===== src/rtl/axis_lr_line_arbiter.sv =====
// Left/right line-interleaving AXI-Stream arbiter with a common frame-start lock.
// Define LR_ARB_STATS_EN to add the frame_count and err_count outputs.
module axis_lr_line_arbiter #(
  parameter int AXIS_TDATA_WIDTH = 32,
  parameter int LINES_PER_FRAME  = 480
) (
  input  logic                        aclk,
  input  logic                        aresetn,
  input  logic [AXIS_TDATA_WIDTH-1:0] s_axis_l_tdata,
  input  logic                        s_axis_l_tvalid,
  input  logic                        s_axis_l_tlast,
  input  logic                        s_axis_l_tuser,
  output logic                        s_axis_l_tready,
  input  logic [AXIS_TDATA_WIDTH-1:0] s_axis_r_tdata,
  input  logic                        s_axis_r_tvalid,
  input  logic                        s_axis_r_tlast,
  input  logic                        s_axis_r_tuser,
  output logic                        s_axis_r_tready,
  output logic [AXIS_TDATA_WIDTH-1:0] m_axis_tdata,
  output logic                        m_axis_tvalid,
  output logic                        m_axis_tlast,
  output logic                        m_axis_tuser,
  output logic                        m_axis_tid,
  input  logic                        m_axis_tready,
`ifdef LR_ARB_STATS_EN
  output logic [15:0]                 frame_count,
  output logic [7:0]                  err_count,
`endif
  output logic                        sync_err
);

  typedef enum logic [1:0] {
    ST_SYNC,
    ST_L,
    ST_R
  } state_t;

  localparam logic [15:0] LAST_LINE = 16'(LINES_PER_FRAME - 1);

  state_t                        r_state;
  state_t                        w_next;
  logic [15:0]                   r_line_cnt;
  logic                          r_first;
  logic                          r_tvalid;
  logic [AXIS_TDATA_WIDTH-1:0]   r_tdata;
  logic                          r_tlast;
  logic                          r_tuser;
  logic                          r_tid;
  logic                          r_sync_err;

  logic                          w_slot;
  logic                          w_side;
  logic                          w_line;
  logic                          w_g_valid;
  logic                          w_g_user;
  logic                          w_g_last;
  logic [AXIS_TDATA_WIDTH-1:0]   w_g_data;
  logic                          w_exp;
  logic                          w_g_rdy;
  logic                          w_take;
  logic                          w_err;
  logic                          w_fwd;
  logic                          w_eol;
  logic                          w_wrap;
  logic                          w_l_held;
  logic                          w_r_held;
  logic                          w_l_rdy;
  logic                          w_r_rdy;

  assign w_slot    = ~r_tvalid | m_axis_tready;
  assign w_side    = (r_state == ST_R);
  assign w_line    = (r_state != ST_SYNC);
  assign w_g_valid = w_side ? s_axis_r_tvalid : s_axis_l_tvalid;
  assign w_g_user  = w_side ? s_axis_r_tuser  : s_axis_l_tuser;
  assign w_g_last  = w_side ? s_axis_r_tlast  : s_axis_l_tlast;
  assign w_g_data  = w_side ? s_axis_r_tdata  : s_axis_l_tdata;
  assign w_l_held  = s_axis_l_tvalid & s_axis_l_tuser;
  assign w_r_held  = s_axis_r_tvalid & s_axis_r_tuser;

  // tuser is only legal on the first beat of each side's line 0
  assign w_exp   = r_first & (r_line_cnt == '0);
  // an unexpected frame start is refused so it can seed the next lock
  assign w_g_rdy = w_slot & ~(w_g_user & ~w_exp);
  assign w_take  = w_line & w_g_valid & w_g_rdy;
  assign w_err   = w_line & w_g_valid & w_slot & (w_g_user ^ w_exp);
  assign w_fwd   = w_take & ~w_err;
  assign w_eol   = w_fwd & w_g_last;
  assign w_wrap  = w_eol & w_side & (r_line_cnt == LAST_LINE);

  always_comb begin
    w_next  = r_state;
    w_l_rdy = 1'b0;
    w_r_rdy = 1'b0;
    unique case (r_state)
      ST_SYNC: begin
        w_l_rdy = ~w_l_held;
        w_r_rdy = ~w_r_held;
        if (w_l_held && w_r_held) w_next = ST_L;
      end
      ST_L: begin
        w_l_rdy = w_g_rdy;
        if (w_err)      w_next = ST_SYNC;
        else if (w_eol) w_next = ST_R;
      end
      ST_R: begin
        w_r_rdy = w_g_rdy;
        if (w_err)      w_next = ST_SYNC;
        else if (w_eol) w_next = ST_L;
      end
      default: w_next = ST_SYNC;
    endcase
  end

  always_ff @(posedge aclk or negedge aresetn) begin
    if (!aresetn) begin
      r_state    <= ST_SYNC;
      r_line_cnt <= '0;
      r_first    <= 1'b1;
      r_sync_err <= 1'b0;
    end else begin
      r_state    <= w_next;
      r_sync_err <= w_err;
      if (r_state == ST_SYNC || w_err)
        r_line_cnt <= '0;
      else if (w_eol && w_side)
        r_line_cnt <= w_wrap ? '0 : r_line_cnt + 16'd1;
      if (r_state == ST_SYNC)
        r_first <= 1'b1;
      else if (w_take)
        r_first <= w_g_last;
    end
  end

  always_ff @(posedge aclk or negedge aresetn) begin
    if (!aresetn) begin
      r_tvalid <= 1'b0;
      r_tdata  <= '0;
      r_tlast  <= 1'b0;
      r_tuser  <= 1'b0;
      r_tid    <= 1'b0;
    end else if (w_fwd) begin
      r_tvalid <= 1'b1;
      r_tdata  <= w_g_data;
      r_tlast  <= w_g_last;
      r_tuser  <= w_g_user;
      r_tid    <= w_side;
    end else if (m_axis_tready) begin
      r_tvalid <= 1'b0;
    end
  end

`ifdef LR_ARB_STATS_EN
  logic [15:0] r_frame_cnt;
  logic [7:0]  r_err_cnt;

  always_ff @(posedge aclk or negedge aresetn) begin
    if (!aresetn) begin
      r_frame_cnt <= '0;
      r_err_cnt   <= '0;
    end else begin
      if (w_wrap) r_frame_cnt <= r_frame_cnt + 16'd1;
      if (w_err && r_err_cnt != 8'hFF) r_err_cnt <= r_err_cnt + 8'd1;
    end
  end

  assign frame_count = r_frame_cnt;
  assign err_count   = r_err_cnt;
`endif

  // reset must silence the combinational SYNC discard path too
  assign s_axis_l_tready = w_l_rdy & aresetn;
  assign s_axis_r_tready = w_r_rdy & aresetn;
  assign m_axis_tvalid   = r_tvalid;
  assign m_axis_tdata    = r_tdata;
  assign m_axis_tlast    = r_tlast;
  assign m_axis_tuser    = r_tuser;
  assign m_axis_tid      = r_tid;
  assign sync_err        = r_sync_err;

endmodule


===== config.mk =====
export PLATFORM = asap7
export DESIGN_NAME = axis_lr_line_arbiter
export DESIGN_NICKNAME = d
export VERILOG_FILES = /design/src/rtl/axis_lr_line_arbiter.sv
export SDC_FILE = /design/constraint.sdc
export NUM_CORES = 1
export LEC_CHECK = 0
export ABC_AREA = 1
export BUFFER_PORTS_ARGS = -buffer_cell BUFx4_ASAP7_75t_R
export CORE_MARGIN = 1.5
export CORE_UTILIZATION = 49
export CORNER = WC
export DETAILED_ROUTE_END_ITERATION = 16
export HOLD_SLACK_MARGIN = 2.0
export PLACE_DENSITY = 0.8
export SYNTH_ARGS = -nofsm -noshare
export SYNTH_HDL_FRONTEND = slang
export SYNTH_SLANG_ARGS = --single-unit

===== constraint.sdc =====
# times in ps, capacitances in fF
create_clock -name aclk -period 492 [get_ports aclk]
set_input_delay 73.8 -clock aclk [delete_from_list [all_inputs] [get_ports aclk]]
set_output_delay 73.8 -clock aclk [all_outputs]
set_load 1 [all_outputs]

==> summary.md, run 1 <==
| Metric | Value |
|---|---|
| Outcome | `finished, violations left` |
| Failing checks | `setup timing` |
| CTS sink count | `56` |
| Vias per cell | `6.28` |
| Synth Register Bits | `56` |
| Die width | `13.4 um` |
| Hold Vio Cnt, Final | `0` |
| Reg2Reg Launch Point | `r_state[0]` |
| CTS tree | `built` |
| Total Wirelength | `1.34 mm` |
| First-pass GRT wire length | `2.10 mm` |
| Full die area | `179 um2` |
| Wire length per cell | `1.89 um` |
| Commonest cells in the netlist | `AO21x1, INVx1, DFFASRHQNx1` |
| Clock share of power | `0.073` |
| Filler cell count | `554` |
| Vias in the first global route | `4257` |
| Reg power frac | `0.271` |
| Clock Latency Late Sink | `93 ps` |
| Clk slew on worst S/H paths | `79 ps` |
| FP Rows | `38` |
| Die height | `13.4 um` |
| Crit. path cell count | `14` |
| Critical-path top delay cell | `DFFASRHQNx1` |
| Grt ovf | `0` |
| Peak supply drop | `3.90 mV` |
| Post-synthesis cell area | `52.9 um2` |
| Number of distinct library cells after synthesis | `31` |
| Fin crit period | `550 ps` |
| Post-synth top area share | `0.401` |
| Post-placement cell count | `670` |
| Seq/Total Area, Yosys | `0.401` |
| Antenna fix cells | `0` |
| Top-count cell post-synth | `AO21x1` |
| Crit share post-route | `1.12` |
| Logic pwr share | `0.655` |
| DP HPWL | `986 um` |
| Worst Setup End Kind | `flop` |
| CP top delay family | `buffers and inverters` |
| Critical path arrival | `621 ps` |
| P_leak | `0.882 uW` |
| Worst-path fanout max | `5` |
| Switching Share | `0.408` |
| Register area | `21.2 um2` |
| Largest net degree at the start of global routing | `36` |
| Detailed-routing iteration count for the pre-antenna-repair pass | `4` |
| Worst reg2reg setup slack | `-58 ps` |
| Cells on Worst Hold Path | `3` |
| Max clock buf depth | `2` |
| Max Slew Vio Count | `0` |
| Hold path endpoint | `m_axis_tvalid` |
| Post-layout instance area | `74.6 um2` |
| Cts bufs inserted | `5` |
| GR Util All Layers | `0.0887` |
| Multi-input gate area | `27.0 um2` |
| Synth Instances | `421` |
| Worst path max stage delay | `129 ps` |
| Cell internal pwr | `373 uW` |
| CTS root buffer | `BUFx2` |
| RSZ-0062 raised after global routing | `yes` |
| Avg Inst Size Synth | `0.126 um2` |
| Share of layout cells above drive strength 1 | `0.357` |
| Max Clock Skew | `11.3 ps` |
| CP cell instances | `BUFx6f > INVx8 > NOR2x2 > BUFx2 > BUFx6f > AO22x2 > AND2x4 > NAND2x2 > NOR2x2 > NAND2x2 > BUFx3 > BUFx6f > NOR2x2 > AOI211x1` |
| PwrDens | `8470 nW/um2` |
| I/O pins | `112` |
| Fraction of registers with async set/reset | `1.00` |
| PortBufs | `111` |
| Layout Nets | `708` |
| MaxCap Viol Count | `0` |
| Worst r2r path cells | `14` |
| Initial drt markers | `76` |
| Synth area leaders | `DFFASRHQNx1, AO21x1, NOR2x1` |
| Setup WS post-layout | `-57.6 ps` |
| Ys flop type | `DFFASRHQNx1` |
| ANT nets after route | `0` |
| Layout area overhead | `40.9%` |
| DR DRC count | `0` |
| Rel. slew slack | `0.274` |
| H-tree Lvls | `2` |
| Floorplan core area | `106 um2` |
| Post-Layout Cell Count | `712` |
| CP required | `564 ps` |
| Initial Utilization | `0.498` |
| Reg2reg end | `r_line_cnt[1]` |
| Final setup TNS | `-2111 ps` |
| Worst Tran Pin Value | `232 ps` |
| CP Class | `flop to flop` |
| Max Freq | `1820 MHz` |
| Area post-placement | `69.6 um2` |
| Worst Hold Class | `input port to flop` |
| Worst setup SP type | `flop` |
| Worst Min Path Start | `m_axis_tready` |
| Synth warn | `1` |
| Gpl congestion | `0.533` |
| Critical path buffer and inverter count | `6` |
| Via count | `4471` |
| Dominant cell type by area after synthesis | `DFFASRHQNx1` |
| NetSw | `258 uW` |
| # setup viols final | `55` |
[kinds of logic after synthesis]
group / Yosys count / share of synthesized area
simple gates: 158 / 0.289
xor+xnor: 3 / 0.00909
flops: 56 / 0.401
other cells: 1 / 0.000826
compound gates: 113 / 0.207
buf+inv: 90 / 0.0931
[through the flow]
| stage | utilization | hold slack, ps | setup slack, ps | power (uW) |
|---|---|---|---|---|
| final | 0.701 | 19.2 | -57.6 | 632 |
| after global routing | 0.701 | 11.3 | -79.1 | 657 |
| after CTS | 0.682 | 17.9 | -56.1 | 607 |
| after detailed placement | 0.654 | 89.1 | -11.0 | 537 |
| after global placement | 0.654 | 87.6 | 1.62 | 531 |
| after floorplan | - | 31.0 | -16.6 | 430 |
[cell usage in the layout, fill, tap and decap left out, types with 2 or more instances in the layout]
cell type    Yosys  final
BUFx4            0    112
AO21x1          76     76
INVx1           66     64
DFFASRHQNx1     56     56
TIEHIx1          1     56
NOR2x1          51     50
AND3x1          38     38
BUFx2           16     37
NAND2x1         31     28
OAI21x1         16     16
AOI21x1         12     12
BUFx6f           0     10
BUFx3            3     10
AND2x2          10      9
NOR2x2           7      8
NAND2x2          4      7
BUFx12f          1      5
INVx2            2      4
AO21x2           4      4
NOR3x1           4      4
AND4x1           4      4
INVx4            1      3
NAND3x1          3      3
OA21x2           3      3
XOR2x2           3      3
OR2x2            2      2
AND2x4           1      2
BUFx4f           0      2
[tightest hold or removal path: cells and delay by family]
family / cells / cell delay, ps
AND/OR/NAND/NOR: 2 / 50
buffers and inverters: 1 / 27
[layer usage]
layer / wire length [um] / track usage
M4: 131 / 0.0227
M2: 485 / 0.201
M7: 0 / 0
M6: 0 / 0
M3: 666 / 0.181
M5: 59 / 0.0277
[worst max path at each step]
stage	startpoint	end	slack [ps]
global route	r_state[0]	s_axis_r_tready	-79
CTS	r_state[0]	s_axis_r_tready	-56
detailed placement	r_state[0]	m_axis_tdata[25]	-11
floorplan	r_state[0]	r_line_cnt[0]	-17
global placement	r_state[0]	m_axis_tdata[24]	2
finish	r_state[0]	r_line_cnt[1]	-58
[sequential cells by signal, summed over array words and instances (netlist names)]
signal,flops
m_axis_tdata,32
r_line_cnt,16
r_state,2
m_axis_tid,1
m_axis_tlast,1
m_axis_tuser,1
m_axis_tvalid,1
r_first,1
sync_err,1
[power groups by stage]
stage               Clock, uW  Sequential, uW  Combinational, uW
floorplan                   0             172                258
global placement            0             174                356
detailed placement          0             176                362
CTS                      47.0             171                389
global route             50.8             174                432
finish                   46.4             171                414
[layout make-up]
type,count,area share
multi-input cells,274,0.363
flip-flops and latches,56,0.285
repair buffers,171,0.237
inverters,70,0.0442
tie cells,56,0.0329
well taps,76,0.0297
clock buffers,5,0.00489
clock inverters,3,0.00372
repair inverters,1,0.000782
[what timing repair did]
action | in CTS | in global routing
gates resized for setup | 22 | 24
gates cloned | 2 | 5
pin swaps | 9 | 12
setup endpoints to repair | 48 | 55
hold endpoints to repair | 21 | 0
hold buffers | 4 | 0
setup buffers | 14 | 10
Note: power is estimated with default switching activity, not from simulation.
==> run 2, diff against run 1 <==
--- a/config.mk
+++ b/config.mk
@@ -13,6 +13,7 @@
 export DETAILED_ROUTE_END_ITERATION = 16
 export HOLD_SLACK_MARGIN = 2.0
 export PLACE_DENSITY = 0.8
+export SETUP_SLACK_MARGIN = 20.0
 export SYNTH_ARGS = -nofsm -noshare
 export SYNTH_HDL_FRONTEND = slang
 export SYNTH_SLANG_ARGS = --single-unit
==> summary.md, run 2 (synthesized netlist as in run 1, its figures left out) <==
| Metric | Value |
|---|---|
| Rel. slew slack | `0.318 (was 0.274)` |
| DR DRC count | `0 (unchanged)` |
| PortBufs | `111 (unchanged)` |
| CTS root buffer | `BUFx2 (unchanged)` |
| Critical path arrival | `595 ps (was 621 ps)` |
| Layout Nets | `718 (was 708)` |
| Setup WS post-layout | `-39.0 ps (was -57.6 ps)` |
| Clock Latency Late Sink | `92 ps (was 93 ps)` |
| Fin crit period | `531 ps (was 550 ps)` |
| I/O pins | `112 (unchanged)` |
| H-tree Lvls | `2 (unchanged)` |
| GR Util All Layers | `0.0843 (was 0.0887)` |
| Largest register FFs | `32 (unchanged)` |
| Peak supply drop | `4.03 mV (was 3.90 mV)` |
| Cts bufs inserted | `5 (unchanged)` |
| Detailed-routing iteration count for the pre-antenna-repair pass | `2 (was 4)` |
| Worst reg2reg setup slack | `-39 ps (was -58 ps)` |
| Antenna fix cells | `0 (unchanged)` |
| Vias per cell | `6.19 (was 6.28)` |
| CTS tree | `built (unchanged)` |
| Crit path launch | `r_state[1] (was r_state[0])` |
| Gpl congestion | `0.513 (was 0.533)` |
| Total Wirelength | `1.36 mm (was 1.34 mm)` |
| Wire length per cell | `1.88 um (was 1.89 um)` |
| CP required | `556 ps (was 564 ps)` |
| Initial Utilization | `0.498 (unchanged)` |
| Worst r2r path cells | `14 (unchanged)` |
| Crit share post-route | `1.08 (was 1.12)` |
| Max Slew Vio Count | `0 (unchanged)` |
| FP Rows | `38 (unchanged)` |
| Reg2Reg Launch Point | `r_state[1] (was r_state[0])` |
| Most common cell after layout, fill and taps aside | `BUFx4 (unchanged)` |
| Area post-placement | `70.0 um2 (was 69.6 um2)` |
| Layout area overhead | `45.5% (was 40.9%)` |
| Hold Vio Cnt, Final | `0 (unchanged)` |
| ANT nets after route | `0 (unchanged)` |
| DP HPWL | `965 um (was 986 um)` |
| Die height | `13.4 um (unchanged)` |
| # setup viols final | `50 (was 55)` |
| Clk slew on worst S/H paths | `78 ps (was 79 ps)` |
| First-pass GRT wire length | `1.99 mm (was 2.10 mm)` |
| Via count | `4467 (was 4471)` |
| Worst setup SP type | `flop (unchanged)` |
| Share of layout cells above drive strength 1 | `0.387 (was 0.357)` |
| MaxCap Viol Count | `0 (unchanged)` |
| Post-layout instance area | `77.0 um2 (was 74.6 um2)` |
| Initial drt markers | `56 (was 76)` |
| Outcome | `finished, violations left (unchanged)` |
| Max clock buf depth | `2 (unchanged)` |
| RSZ-0062 raised after global routing | `yes (unchanged)` |
| Max Clock Skew | `11.6 ps (was 11.3 ps)` |
| Max Freq | `1880 MHz (was 1820 MHz)` |
| Worst Setup End Kind | `flop (unchanged)` |
| Worst Tran Pin Value | `218 ps (was 232 ps)` |
| Full die area | `179 um2 (unchanged)` |
| PwrDens | `8770 nW/um2 (was 8470 nW/um2)` |
| Worst hold margin | `16.4 ps (was 19.2 ps)` |
| Vias in the first global route | `4074 (was 4257)` |
| CP Class | `flop to flop (unchanged)` |
| Largest net degree at the start of global routing | `35 (was 36)` |
| Crit path capture | `r_line_cnt[8] (was r_line_cnt[1])` |
| Floorplan core area | `106 um2 (unchanged)` |
| CTS sink count | `56 (unchanged)` |
| Most frequent cells in the layout | `BUFx4, AO21x1, INVx1, DFFASRHQNx1, TIEHIx1 (unchanged)` |
| P_leak | `0.937 uW (was 0.882 uW)` |
| Failing checks | `setup timing (unchanged)` |
| Die width | `13.4 um (unchanged)` |
| Worst-path fanout max | `6 (was 5)` |
| Worst Hold Class | `input port to asynchronous set/reset pin (was input port to flop)` |
| Total Power | `675 uW (was 632 uW)` |
| Grt ovf | `0 (unchanged)` |
| Reg2reg end | `r_line_cnt[8] (was r_line_cnt[1])` |
## run 2: changes by cell type in the layout (fill, tap and decap cells not counted), moves of 2 or more
cell / delta
BUFx2: +10
NOR2x1: -10
NOR2x2: +10
BUFx12f: +3
BUFx3: -2
INVx2: -2
## run 2: timing repair
item	4_1_cts	5_1_grt
endpoints found under the hold margin	24	0
setup buffers	18	16
resized for setup	21	43
cloned	1	4
endpoints found under the setup margin	46	54
hold buffers	3	0
pin swaps	10	19
## run 2: stage by stage
step | setup slack (ps) | std cells | utilization | setup TNS, ps
finish | -39.0 | 722 | 0.724 | -810
global placement | 1.36 | 675 | 0.658 | 0
detailed placement | -7.86 | 675 | 0.658 | -168
global route | -53.8 | 722 | 0.724 | -1377
CTS | -36.5 | 705 | 0.691 | -165
floorplan | -16.5 | 476 | - | -114
## run 2: worst max-delay path, stage by stage, from the launching register on
cell         delay [ps]
DFFASRHQNx1         125
INVx2                28
AO21x2               46
NAND2x2              24
INVx4                14
OAI21x1              13
BUFx3                31
BUFx6f               24
NAND2x2              15
NOR2x2               30
NAND2x2              33
BUFx6f               41
NAND2x2              35
NAND2x1              22
AOI21x1              22
## run 2: layout make-up
cell class	instances	area, um2
inverter	70	3.31
sequential	56	21.2
fill	523	29.4
tap	76	2.22
clock buffer	7	0.744
multi-input combinational	274	27.9
timing repair buffer	182	19.0
clock inverter	1	0.117
tie	56	2.45
## run 2: metal layers
layer / vias up / wire [um] / GRT usage / share of wire
M7: - / 0 / 0 / 0
M6: 0 / 0 / 0 / 0
M5: 0 / 53 / 0.0254 / 0.039
M4: 58 / 121 / 0.0236 / 0.089
M3: 322 / 677 / 0.163 / 0.50
M2: 2355 / 502 / 0.200 / 0.37
M1: 1732 / - / - / -
## run 2: worst min path at each step
stage             from          endpoint  slack [ps]  cells past startpoint
4_1_cts        aresetn    r_line_cnt[13]          14                      3
3_5_place_dp   aresetn  m_axis_tdata[16]          98                      1
2_1_floorplan  aresetn           r_first          31                      0
5_1_grt        aresetn    r_line_cnt[15]          11                      3
6_report       aresetn    r_line_cnt[15]          16                      3
3_3_place_gp   aresetn  m_axis_tdata[16]          98                      1
## run 2: power breakdown
group          internal, uW  switching, uW  total, uW
logic                   238            206        446
registers               145           28.5        174
clock network          21.7           33.7       55.4
==> run 3, diff against run 2 <==
--- a/config.mk
+++ b/config.mk
@@ -14,6 +14,7 @@
 export HOLD_SLACK_MARGIN = 2.0
 export PLACE_DENSITY = 0.8
 export SETUP_SLACK_MARGIN = 20.0
+export SKIP_CTS_REPAIR_TIMING = 1
 export SYNTH_ARGS = -nofsm -noshare
 export SYNTH_HDL_FRONTEND = slang
 export SYNTH_SLANG_ARGS = --single-unit
==> summary.md, run 3 (synthesized netlist as in run 1, its figures left out) <==
| Metric | Value |
|---|---|
| Outcome | `finished, violations left (unchanged)` |
| Failing checks | `setup timing (unchanged)` |
| M2 WL | `474 um (was 502 um)` |
| Critical-path top delay cell | `DFFASRHQNx1 (unchanged)` |
| Final setup TNS | `-763 ps (was -810 ps)` |
| Filler cell count | `563 (was 523)` |
| Rel. slew slack | `0.334 (was 0.318)` |
| Vias in the first global route | `3938 (was 4074)` |
| Total Wirelength | `1.24 mm (was 1.36 mm)` |
| H-tree Lvls | `2 (unchanged)` |
| First-pass GRT wire length | `1.90 mm (was 1.99 mm)` |
| NetSw | `246 uW (was 269 uW)` |
| Clock share of power | `0.090 (was 0.082)` |
| Worst r2r path cells | `12 (was 14)` |
| Die height | `13.4 um (unchanged)` |
| Grt ovf | `0 (unchanged)` |
| CP required | `418 ps (was 556 ps)` |
| Critical path buffer and inverter count | `4 (was 5)` |
| CTS tree | `built (unchanged)` |
| PwrDens | `8400 nW/um2 (was 8770 nW/um2)` |
| Reg2reg end | `r_line_cnt[11] (was r_line_cnt[8])` |
| Worst path max stage delay | `108 ps (was 125 ps)` |
| Worst reg2reg setup slack | `-36 ps (was -39 ps)` |
| Worst Setup End Kind | `output port (was flop)` |
| CTS root buffer | `BUFx2 (unchanged)` |
| Register area | `21.2 um2 (unchanged)` |
| Crit path top cell by count | `NAND2x2 (unchanged)` |
| Most common cell after layout, fill and taps aside | `BUFx4 (unchanged)` |
| Gpl congestion | `0.513 (unchanged)` |
| PortBufs | `111 (unchanged)` |
| Largest register FFs | `32 (unchanged)` |
| GR Util All Layers | `0.0805 (was 0.0843)` |
| Multi-input gate area | `26.8 um2 (was 27.9 um2)` |
| Worst Tran Pin Value | `213 ps (was 218 ps)` |
| DR DRC count | `0 (unchanged)` |
| CP Class | `flop to output port (was flop to flop)` |
| Hold Vio Cnt, Final | `0 (unchanged)` |
| M4 Routed Length | `126 um (was 121 um)` |
| Floorplan core area | `106 um2 (unchanged)` |
| Most frequent cells in the layout | `BUFx4, AO21x1, INVx1, DFFASRHQNx1, TIEHIx1 (unchanged)` |
| CP top delay family | `simple AND/OR/NAND/NOR gates (unchanged)` |
| Clock Latency Late Sink | `91 ps (was 92 ps)` |
| Cts bufs inserted | `5 (unchanged)` |
| Total Power | `614 uW (was 675 uW)` |
| Cell internal pwr | `367 uW (was 405 uW)` |
| Layout area overhead | `38.1% (was 45.5%)` |
| RSZ-0062 raised after global routing | `yes (unchanged)` |
| Post-layout instance area | `73.1 um2 (was 77.0 um2)` |
| Die width | `13.4 um (unchanged)` |
| Vias per cell | `6.09 (was 6.19)` |
| I/O pins | `112 (unchanged)` |
| Initial drt markers | `76 (was 56)` |
| FP Rows | `38 (unchanged)` |
| Share of layout cells above drive strength 1 | `0.344 (was 0.387)` |
| P_leak | `0.824 uW (was 0.937 uW)` |
| Area post-placement | `70.0 um2 (unchanged)` |
| Max clock buf depth | `2 (unchanged)` |
| Peak supply drop | `4.15 mV (was 4.03 mV)` |
| Initial Utilization | `0.498 (unchanged)` |
| Max Clock Skew | `12.2 ps (was 11.6 ps)` |
| CTS sink count | `56 (unchanged)` |
| Reg2Reg Launch Point | `r_state[0] (was r_state[1])` |
| M3 Routed Length | `586 um (was 677 um)` |
| ANT nets after route | `0 (unchanged)` |
| Max Slew Vio Count | `0 (unchanged)` |
| Via count | `4301 (was 4467)` |
| Logic pwr share | `0.631 (was 0.660)` |
| Fin crit period | `545 ps (was 531 ps)` |
| Reg power frac | `0.279 (was 0.258)` |
| Critical path arrival | `472 ps (was 595 ps)` |
| Largest net degree at the start of global routing | `35 (unchanged)` |
| MaxCap Viol Count | `0 (unchanged)` |
| Worst-path fanout max | `4 (was 6)` |
| Worst Hold Class | `input port to asynchronous set/reset pin (unchanged)` |
| Switching Share | `0.401 (was 0.398)` |
| Crit share post-route | `1.11 (was 1.08)` |
| Wire length per cell | `1.76 um (was 1.88 um)` |
| Worst setup SP type | `flop (unchanged)` |
| DP HPWL | `965 um (unchanged)` |
| # setup viols final | `51 (was 50)` |
| Antenna fix cells | `0 (unchanged)` |
| Max Freq | `1830 MHz (was 1880 MHz)` |
| Detailed-routing iteration count for the pre-antenna-repair pass | `2 (unchanged)` |
| CP cell instances | `BUFx6f > INVx8 > NOR2x2 > NAND2x2 > NAND2x2 > INVx4 > OAI21x1 > AND2x2 > NAND2x1 > AOI21x1 > BUFx4f (was INVx2 > AO21x2 > NAND2x2 > INVx4 > OAI21x1 > BUFx3 > BUFx6f > NAND2x2 > NOR2x2 > NAND2x2 > BUFx6f > NAND2x2 > NAND2x1 > AOI21x1)` |
| Setup WS post-layout | `-53.5 ps (was -39.0 ps)` |
| Clk slew on worst S/H paths | `78 ps (about the same)` |
| Full die area | `179 um2 (unchanged)` |
| Layout Nets | `702 (was 718)` |
## run 3: cell types whose count changed in the layout (fill, tap and decap cells not counted), moves of 2 or more
cell     delta
BUFx12f     -6
BUFx2       -2
BUFx3       -2
BUFx4       -2
BUFx6f      -6
NAND2x1     +3
NAND2x2     -3
NOR2x1     +10
NOR2x2     -10
## run 3: routing by layer
layer | GRT usage | vias to the layer above | part of all wire
M3 | 0.152 | 324 | 0.47
M7 | 0 | - | 0
M6 | 0 | 0 | 0
M5 | 0.0250 | 0 | 0.043
M4 | 0.0238 | 57 | 0.10
M2 | 0.193 | 2219 | 0.38
M1 | - | 1701 | -
## run 3: worst register-to-register path, delay by kind of cell (launching register included)
family / cells / stage delay, ps
simple gates: 6 / 184
compound gates: 2 / 72
flops: 1 / 108
buf+inv: 4 / 139
## run 3: worst max path at each step
| stage | start | end | slack, ps | depth (start not counted) |
|---|---|---|---|---|
| 2_1_floorplan | r_state[0] | r_line_cnt[0] | -16 | 13 |
| 3_3_place_gp | r_state[0] | m_axis_tdata[27] | 1 | 12 |
| 3_5_place_dp | r_state[0] | m_axis_tdata[20] | -8 | 12 |
| 4_1_cts | r_state[1] | s_axis_l_tready | -108 | 6 |
| 5_1_grt | r_state[0] | s_axis_l_tready | -74 | 11 |
| 6_report | r_state[0] | s_axis_l_tready | -53 | 11 |
## run 3: area by class of cell
class | instances | share of cell area
multi-input combinational | 274 | 0.367
sequential | 56 | 0.291
timing repair buffer | 165 | 0.221
inverter | 70 | 0.0449
tie | 56 | 0.0335
tap | 76 | 0.0303
clock buffer | 7 | 0.0102
clock inverter | 1 | 0.00160
timing repair inverter | 1 | 0.000798
## run 3: per-stage QoR
step | setup slack (ps) | std cells | util | hold WS (ps)
2_1_floorplan | -16.5 | 476 | - | 31.0
3_3_place_gp | 1.36 | 675 | 0.658 | 98.0
3_5_place_dp | -7.86 | 675 | 0.658 | 98.4
4_1_cts | -108 | 683 | 0.666 | -21.5
5_1_grt | -74.2 | 706 | 0.687 | 11.3
6_report | -53.5 | 706 | 0.687 | 17.2
## run 3: power by group through the flow
stage | combinational [uW] | clock [uW] | sequential (uW)
floorplan | 258 | 0 | 171
global placement | 359 | 0 | 175
detailed placement | 364 | 0 | 176
CTS | 365 | 56.5 | 173
global route | 406 | 59.3 | 174
finish | 387 | 55.3 | 171
